==> config.mk <==
export PLATFORM = ihp-sg13g2
export DESIGN_NAME = mem_arbiter
export DESIGN_NICKNAME = d
export VERILOG_FILES = /design/src/rtl/mem_arbiter.sv
export SDC_FILE = /design/constraint.sdc
export NUM_CORES = 1
export LEC_CHECK = 0
export BUFFER_PORTS_ARGS = -buffer_cell sg13g2_buf_1
export CORE_UTILIZATION = 54
export DETAILED_ROUTE_END_ITERATION = 6
export GPL_TIMING_DRIVEN = 1
export PLACE_DENSITY = 0.87
export SLEW_MARGIN = 10
export SYNTH_ARGS = -nofsm -noshare
export SYNTH_HDL_FRONTEND = slang
export SYNTH_SLANG_ARGS = --single-unit
==> constraint.sdc <==
create_clock -name clk -period 2.68 [get_ports clk]
set_input_delay 0.134 -clock clk [delete_from_list [all_inputs] [get_ports clk]]
set_output_delay 0.134 -clock clk [all_outputs]
set_load 0.05 [all_outputs]
==> src/rtl/mem_arbiter.sv <==
// SRAM access sequencer: arbitrates load/store and instruction-fetch channels onto
// the memory interface, pacing READ/WRITE and framing writes with setup/hold cycles.
`timescale 1ns/1ps
module mem_arbiter #(
    parameter int READ_CYCLES  = 2,
    parameter int WRITE_CYCLES = 1
) (
    input  logic        clk,
    input  logic        rst,
    input  logic        if_req,
    input  logic [15:0] if_addr,
    input  logic        mem_rd,
    input  logic        mem_wr,
    input  logic [15:0] mem_addr,
    input  logic [15:0] mem_wdata,
    input  logic [15:0] data_read,
    output logic [1:0]  control,
    output logic [15:0] addr,
    output logic [15:0] data_write,
    output logic [15:0] instr,
    output logic        if_done,
    output logic [15:0] rdata,
    output logic        mem_done,
    output logic        busy
);
    typedef enum logic [2:0] {
        S_IDLE   = 3'd0,
        S_RD     = 3'd1,
        S_IF     = 3'd2,
        S_WSETUP = 3'd3,
        S_WPULSE = 3'd4,
        S_WHOLD  = 3'd5
    } state_t;

    localparam logic [3:0] RD_LOAD   = 4'(READ_CYCLES - 1);
    localparam logic [3:0] WR_LOAD   = 4'(WRITE_CYCLES - 1);
    localparam logic [1:0] CTL_IDLE  = 2'b00;
    localparam logic [1:0] CTL_WRITE = 2'b01;
    localparam logic [1:0] CTL_READ  = 2'b10;

    state_t      state_q, state_d;
    logic [3:0]  cnt_q, cnt_d;
    logic [1:0]  control_q, control_d;
    logic [15:0] addr_q, addr_d;
    logic [15:0] data_write_q, data_write_d;
    logic [15:0] instr_q, instr_d;
    logic [15:0] rdata_q, rdata_d;
    logic        if_done_q, if_done_d;
    logic        mem_done_q, mem_done_d;
    logic        busy_q, busy_d;

    logic can_accept;
    logic accept_wr;
    logic accept_rd;
    logic accept_if;
    logic cnt_last;

    // Nothing is accepted while a done pulse is out: the requester has not yet
    // dropped the serviced request, and this also guarantees an IDLE gap.
    assign can_accept = (state_q == S_IDLE) && !if_done_q && !mem_done_q;
    assign accept_wr  = can_accept && mem_wr;
    assign accept_rd  = can_accept && mem_rd && !mem_wr;
    assign accept_if  = can_accept && if_req && !mem_wr && !mem_rd;
    assign cnt_last   = (cnt_q == 4'd0);

    always_ff @(posedge clk or negedge rst) begin
        if (!rst) begin
            state_q      <= S_IDLE;
            cnt_q        <= 4'd0;
            control_q    <= CTL_IDLE;
            addr_q       <= 16'd0;
            data_write_q <= 16'd0;
            instr_q      <= 16'd0;
            rdata_q      <= 16'd0;
            if_done_q    <= 1'b0;
            mem_done_q   <= 1'b0;
            busy_q       <= 1'b0;
        end else begin
            state_q      <= state_d;
            cnt_q        <= cnt_d;
            control_q    <= control_d;
            addr_q       <= addr_d;
            data_write_q <= data_write_d;
            instr_q      <= instr_d;
            rdata_q      <= rdata_d;
            if_done_q    <= if_done_d;
            mem_done_q   <= mem_done_d;
            busy_q       <= busy_d;
        end
    end

    always_comb begin
        state_d = state_q;
        cnt_d   = cnt_q;
        case (state_q)
            S_IDLE: begin
                if (accept_wr) begin
                    state_d = S_WSETUP;
                end else if (accept_rd) begin
                    state_d = S_RD;
                    cnt_d   = RD_LOAD;
                end else if (accept_if) begin
                    state_d = S_IF;
                    cnt_d   = RD_LOAD;
                end
            end
            S_RD, S_IF: begin
                if (cnt_last) state_d = S_IDLE;
                else          cnt_d   = cnt_q - 4'd1;
            end
            S_WSETUP: begin
                state_d = S_WPULSE;
                cnt_d   = WR_LOAD;
            end
            S_WPULSE: begin
                if (cnt_last) state_d = S_WHOLD;
                else          cnt_d   = cnt_q - 4'd1;
            end
            S_WHOLD: state_d = S_IDLE;
            default: state_d = S_IDLE;
        endcase
    end

    // Registered outputs: values computed here appear in the cycle after state_q.
    always_comb begin
        control_d    = control_q;
        addr_d       = addr_q;
        data_write_d = data_write_q;
        instr_d      = instr_q;
        rdata_d      = rdata_q;
        if_done_d    = 1'b0;
        mem_done_d   = 1'b0;
        case (state_q)
            S_IDLE: begin
                control_d = CTL_IDLE;
                if (accept_wr) begin
                    addr_d       = mem_addr;
                    data_write_d = mem_wdata;
                end else if (accept_rd) begin
                    addr_d    = mem_addr;
                    control_d = CTL_READ;
                end else if (accept_if) begin
                    addr_d    = if_addr;
                    control_d = CTL_READ;
                end
            end
            S_RD: begin
                if (cnt_last) begin
                    rdata_d    = data_read;
                    mem_done_d = 1'b1;
                    control_d  = CTL_IDLE;
                end
            end
            S_IF: begin
                if (cnt_last) begin
                    instr_d   = data_read;
                    if_done_d = 1'b1;
                    control_d = CTL_IDLE;
                end
            end
            S_WSETUP: control_d = CTL_WRITE;
            S_WPULSE: begin
                if (cnt_last) begin
                    control_d  = CTL_IDLE;
                    mem_done_d = 1'b1;
                end
            end
            S_WHOLD: control_d = CTL_IDLE;
            default: control_d = CTL_IDLE;
        endcase
        busy_d = (state_d != S_IDLE) || if_done_d || mem_done_d;
    end

    assign control    = control_q;
    assign addr       = addr_q;
    assign data_write = data_write_q;
    assign instr      = instr_q;
    assign rdata      = rdata_q;
    assign if_done    = if_done_q;
    assign mem_done   = mem_done_q;
    assign busy       = busy_q;

endmodule
; After elaboration in Yosys (flattened, before gate mapping)
; Index checks and enable logic that the tools add are counted.
[op_classes]
mux = 22
eq_ne = 8
add_sub_neg = 1
reduce_logical = 27
[ops]
columns = op, count
row1 = 16-bit 2-to-1 mux, 3
row2 = 4-bit 2-to-1 mux, 4
row3 = 3-bit 2-to-1 mux, 5
row4 = 3-bit case mux with 4 select lines, 1
row5 = 4-bit case mux with 3 select lines, 1
row6 = 3-bit nonzero test, 3
row7 = 1-bit logical AND, 8
row8 = 2-bit 2-to-1 mux, 4
row9 = 2-bit AND reduction, 4
row10 = 3-bit by 2-bit equality test with 1-bit output (second input constant), 2
row11 = 2-bit case mux with 3 select lines, 1
row12 = 1-bit zero test, 4
row13 = 4-bit zero test, 1
row14 = 2-bit inequality test (second input constant), 2
row15 = 4-bit AND reduction, 1
row16 = 2-bit OR reduction, 2
row17 = 4-bit by 1-bit subtractor with 4-bit output (second input constant), 1
row18 = 3-bit by 1-bit equality test with 1-bit output (second input constant), 1
row19 = 3-bit equality test (second input constant), 1
row20 = 3-bit zero test, 1
row21 = 1-bit 2-to-1 mux, 3
row22 = 3-bit inequality test (second input constant), 1
row23 = 3-bit OR reduction, 1
row24 = 1-bit logical OR, 2
row25 = 2-bit by 1-bit inequality test with 1-bit output (second input constant), 1
[word_totals]
output_inout_bits = 69
wordCells = 68
register_bits = 76

; Longest topological paths before layout
[depth]
word_depth = 13
depth_mapped = 7
ltp_nobuf = 5

; Worst setup path after synthesis
; No wires, ideal clock.
[synth_path]
path_type = reg-to-reg
startpoint = register mem_done_q, in the netlist mem_done
endpoint = register data_write_q[10], in the netlist data_write[10]
synth_period_minus_slack_ns = 1.107
slack_ns = 1.573
arrival_time_ns = 0.986
stages_incl_launch_ff = 6
n_path_buf = 1
path_cell_list = dfrbpq_1 > nor4_2 > nor2b_2 > nand2_2 > buf_8 > mux2_1
[synth_between]
elab_chain_len = 4
[synth_lines]
columns = item, line_no
row1 = start: declaration, 49  ; logic mem_done_q, mem_done_d;
row2 = start signal: assignment, 87  ; mem_done_q <= mem_done_d;
row3 = 1-bit zero test, 60  ; assign can_accept = (state_q == S_IDLE) && !if_done_q && !mem_done_q;
row4 = 1-bit logical AND, 60
row5 = 1-bit logical AND, 61  ; assign accept_wr = can_accept && mem_wr;
row6 = 2-bit AND reduction (no source line), --
row7 = end signal: assignment, 83  ; data_write_q <= data_write_d;
row8 = end: declaration, 45  ; logic [15:0] data_write_q, data_write_d;
; Every way passes these cells.
; A chain may end at the register's enable or synchronous reset.

; Worst setup path in the final report
[layout_path]
startpoint = register cnt_q[0]
endpoint = register rdata_q[8], in the netlist rdata[8]
[layout_between]
elab_chain_len = 2
[layout_lines]
columns = item, line_no
row1 = start: declaration, 42  ; logic [3:0] cnt_q, cnt_d;
row2 = start signal: assignment, 80  ; cnt_q <= cnt_d;
row3 = 4-bit zero test, 64  ; assign cnt_last = (cnt_q == 4'd0);
row4 = 2-bit AND reduction (no source line), --
row5 = end signal: assignment, 85  ; rdata_q <= rdata_d;
row6 = end: declaration, 47  ; logic [15:0] rdata_q, rdata_d;
; Every way passes these cells.

==> flow_summary.yaml <==
outcome:
  status: "finished with violations"
  violations: "max-fanout violations"
sta:
  drv_fanout: 1
  max_freq_mhz: 634
  maxSlewHeadroom_pct: 83.5
  setup_viol: 0
  fin_crit_ps: 1580
  drv_slew: 0
  hold_viol_final: 0
  rsz0062_at_grt: "false"
  setup_tns_ps: 0
  post-route-period-util_pct: 58.9
  fin_skew_ps: 4.73
  worstMarginPinSlew_ps: 414
clock_network:
  clk_path_buf_depth: 2
  h-tree-depth: 4
  cts-root-buf: "buf_4"
  cts-buffers-inserted: 17
  numClockSinks: 76
  clk_latency_ps: 330
  cts.clk_slew.worst_paths_ps: 30
  tritoncts: "done"
  cts_setup_buffers: 0
floorplan:
  rows: 27
  die_h_um: 142
  ioPinCount: 138
  initial_utilization_pct: 56.7
  coreArea_um2: 10800
  dieWidth_um: 142
  num_tap_cells: 0
  die_area_um2: 20100
yosys:
  ys_seq_area_share_pct: 60.6
  synth_compound_area_share_pct: 3.45
  synth_cells: 251
  netlist_top_cells_count: "mux2_1 (81), dfrbpq_1 (76), nor2_1 (13)"
  ys_warn_count: 1
  syn_avg_cell_area_um2: 24.5
  synth_comb_area_leader: "multiplexers"
  synth_mux_area_share_pct: 23.9
  syn_nets: 320
  synthSimpleGateAreaFrac_pct: 7.39
  syn-cell-area_um2: 6140
  synth_area_leaders: "dfrbpq_1 (61%), mux2_1 (24%), a22oi_1 (1.6%), buf_8 (1.5%), nor2_1 (1.5%)"
  synthDistinctLibCells: 25
  ys_ff_latch: 76
  synth.most_common_cell: "mux2_1"
  netlist.area_leader.share_pct: 60.6
  synth_top_area_cell: "dfrbpq_1"
  synth_xor_area_share_pct: 0.473
  synth_flop_cell: "dfrbpq_1"
route:
  remaining_drc_errors: 0
  first_iter_violations: 173
  route.vias.total: 2669
  wl_um: 14100
  wl_per_cell_um: 30.1
  drt-metal2-wl_um: 7640
  dr.pass1.iters: 4
  dr_wl_metal3_um: 5910
  via_per_inst: 5.72
  wl_metal4_um: 511
  ant_nets: 0
grt:
  overflow: 0
  grt_max_degree: 17
  antenna_found_initial: 0
  grt_usage_pct: 9.80
  grt_pass1_wl_um: 21400
  grt_pass1_vias: 2918
placed_design:
  numPortBuffers: 137
  hpwlAfterDp_um: 9930
  placed_area_um2: 7130
  gp_congestion: 0.559
critical_path:
  worstReg2RegStart: "cnt_q[0]"
  critPathArrivalTime_ps: 1790
  rr_endpoint: "rdata[8]"
  critPathKind: "flop to flop"
  reg2reg_depth: 4
  rrSetupSlack_ps: 1100
  start_kind: "flop"
  end_kind: "flop"
  cp_max_fo: 8
  cp.required_ps: 2890
layout:
  final_nets: 534
  num_antenna_cells: 0
  area_delta_synth_final_pct: 34.8
  layout-drive-gt1-share_pct: 4.50
  stdcell_area_um2: 8270
hold_path:
  hold_start: "data_read[5]"
  min_path_type: "input pin to flop"
  whs_path_depth: 2
  hold_end: "instr[5]"
power_and_ir_drop:
  p_total_mw: 5.63
  vdd_ir_drop_max_mv: 7.02
  leakagePower_nw: 232
  p_per_area_nw_per_um2: 680
run:
  cap_violations: 0
[worst max path at each step]
stage,start,end,depth (start not counted)
6_report,cnt_q[0],rdata[8],4
5_1_grt,cnt_q[0],rdata[8],4
4_1_cts,cnt_q[0],rdata[8],4
3_5_place_dp,cnt_q[0],rdata[8],4
3_3_place_gp,cnt_q[0],rdata[2],4
2_1_floorplan,mem_done,data_write[10],5
[worst max-delay path, cell delays in order (launching register included)]
cell	delay, ps
dfrbpq_1	240
nor4_2	330
nand3_1	430
buf_1	260
mux2_1	180
[cells in the final DEF, fill, tap and decap left out]
master	count
buf_8	16
dlygate4sd3_1	45
inv_1	10
a21oi_1	3
nand3_1	7
nand2_2	1
nand2b_1	7
o21ai_1	8
nor2_1	13
buf_1	166
a221oi_1	1
nor3_1	3
nand3b_1	2
mux2_1	81
nor2b_1	5
xor2_1	1
xnor2_1	1
nand2_1	4
a22oi_1	9
or2_1	3
nor4_2	2
dfrbpq_1	76
nor4_1	1
buf_4	1
nor2b_2	1
[layout make-up]
cell class | instances | area, um2
flip-flops and latches | 76 | 3720
fillers | 412 | 2550
clock buffers | 17 | 392
multi-input cells | 153 | 2160
inverters | 6 | 32.7
repair buffers | 211 | 1940
clock inverters | 4 | 21.8
[registers in the layout, summed over array words and instances (netlist names)]
| register | cells |
|---|---|
| mem_done | 1 |
| cnt_q | 4 |
| data_write | 16 |
| busy | 1 |
| instr | 16 |
| if_done | 1 |
| rdata | 16 |
| control | 2 |
| state_q | 3 |
| addr | 16 |
[logic make-up (layout without fill, tap and decap cells)]
kind of cell	count (synthesis)	count (layout)
AND/OR/NAND/NOR	49	49
multiplexers	81	81
AO/OA/AOI/OAI	21	21
XOR/XNOR	2	2
buffers and inverters	22	238
flip-flops	76	76
[metrics by stage]
stage                     hold WS, ps  std cells  setup WS, ps  utilization [%]
after floorplan                   231        251          1570                -
after global placement            271        401          1210             65.8
after detailed placement          277        401          1130             65.8
after CTS                       0.309        464          1120             76.0
after global routing             4.46        467           987             76.4
final                            22.8        467          1100             76.4
[layer usage]
| metal | track usage, % | up-vias | share of wire (%) |
|---|---|---|---|
| Metal1 | - | 1376 | - |
| Metal2 | 26.2 | 1229 | 54 |
| Metal3 | 14.0 | 64 | 42 |
| Metal4 | 0.535 | 0 | 3.6 |
| Metal5 | 0 | - | 0 |
[repair_timing]
action                     4_1_cts  5_1_grt
hold buffers                    42        3
hold endpoints to repair        50        3
setup endpoints to repair        0        0
resized for setup                0        0
[power by group]
group	internal (mW)	switching, mW	total [mW]
Combinational	0.875	1.48	2.36
Clock	0.454	0.291	0.745
Sequential	2.31	0.210	2.52
Total	3.64	1.99	5.63
Note: power is estimated with default switching activity, not from simulation.
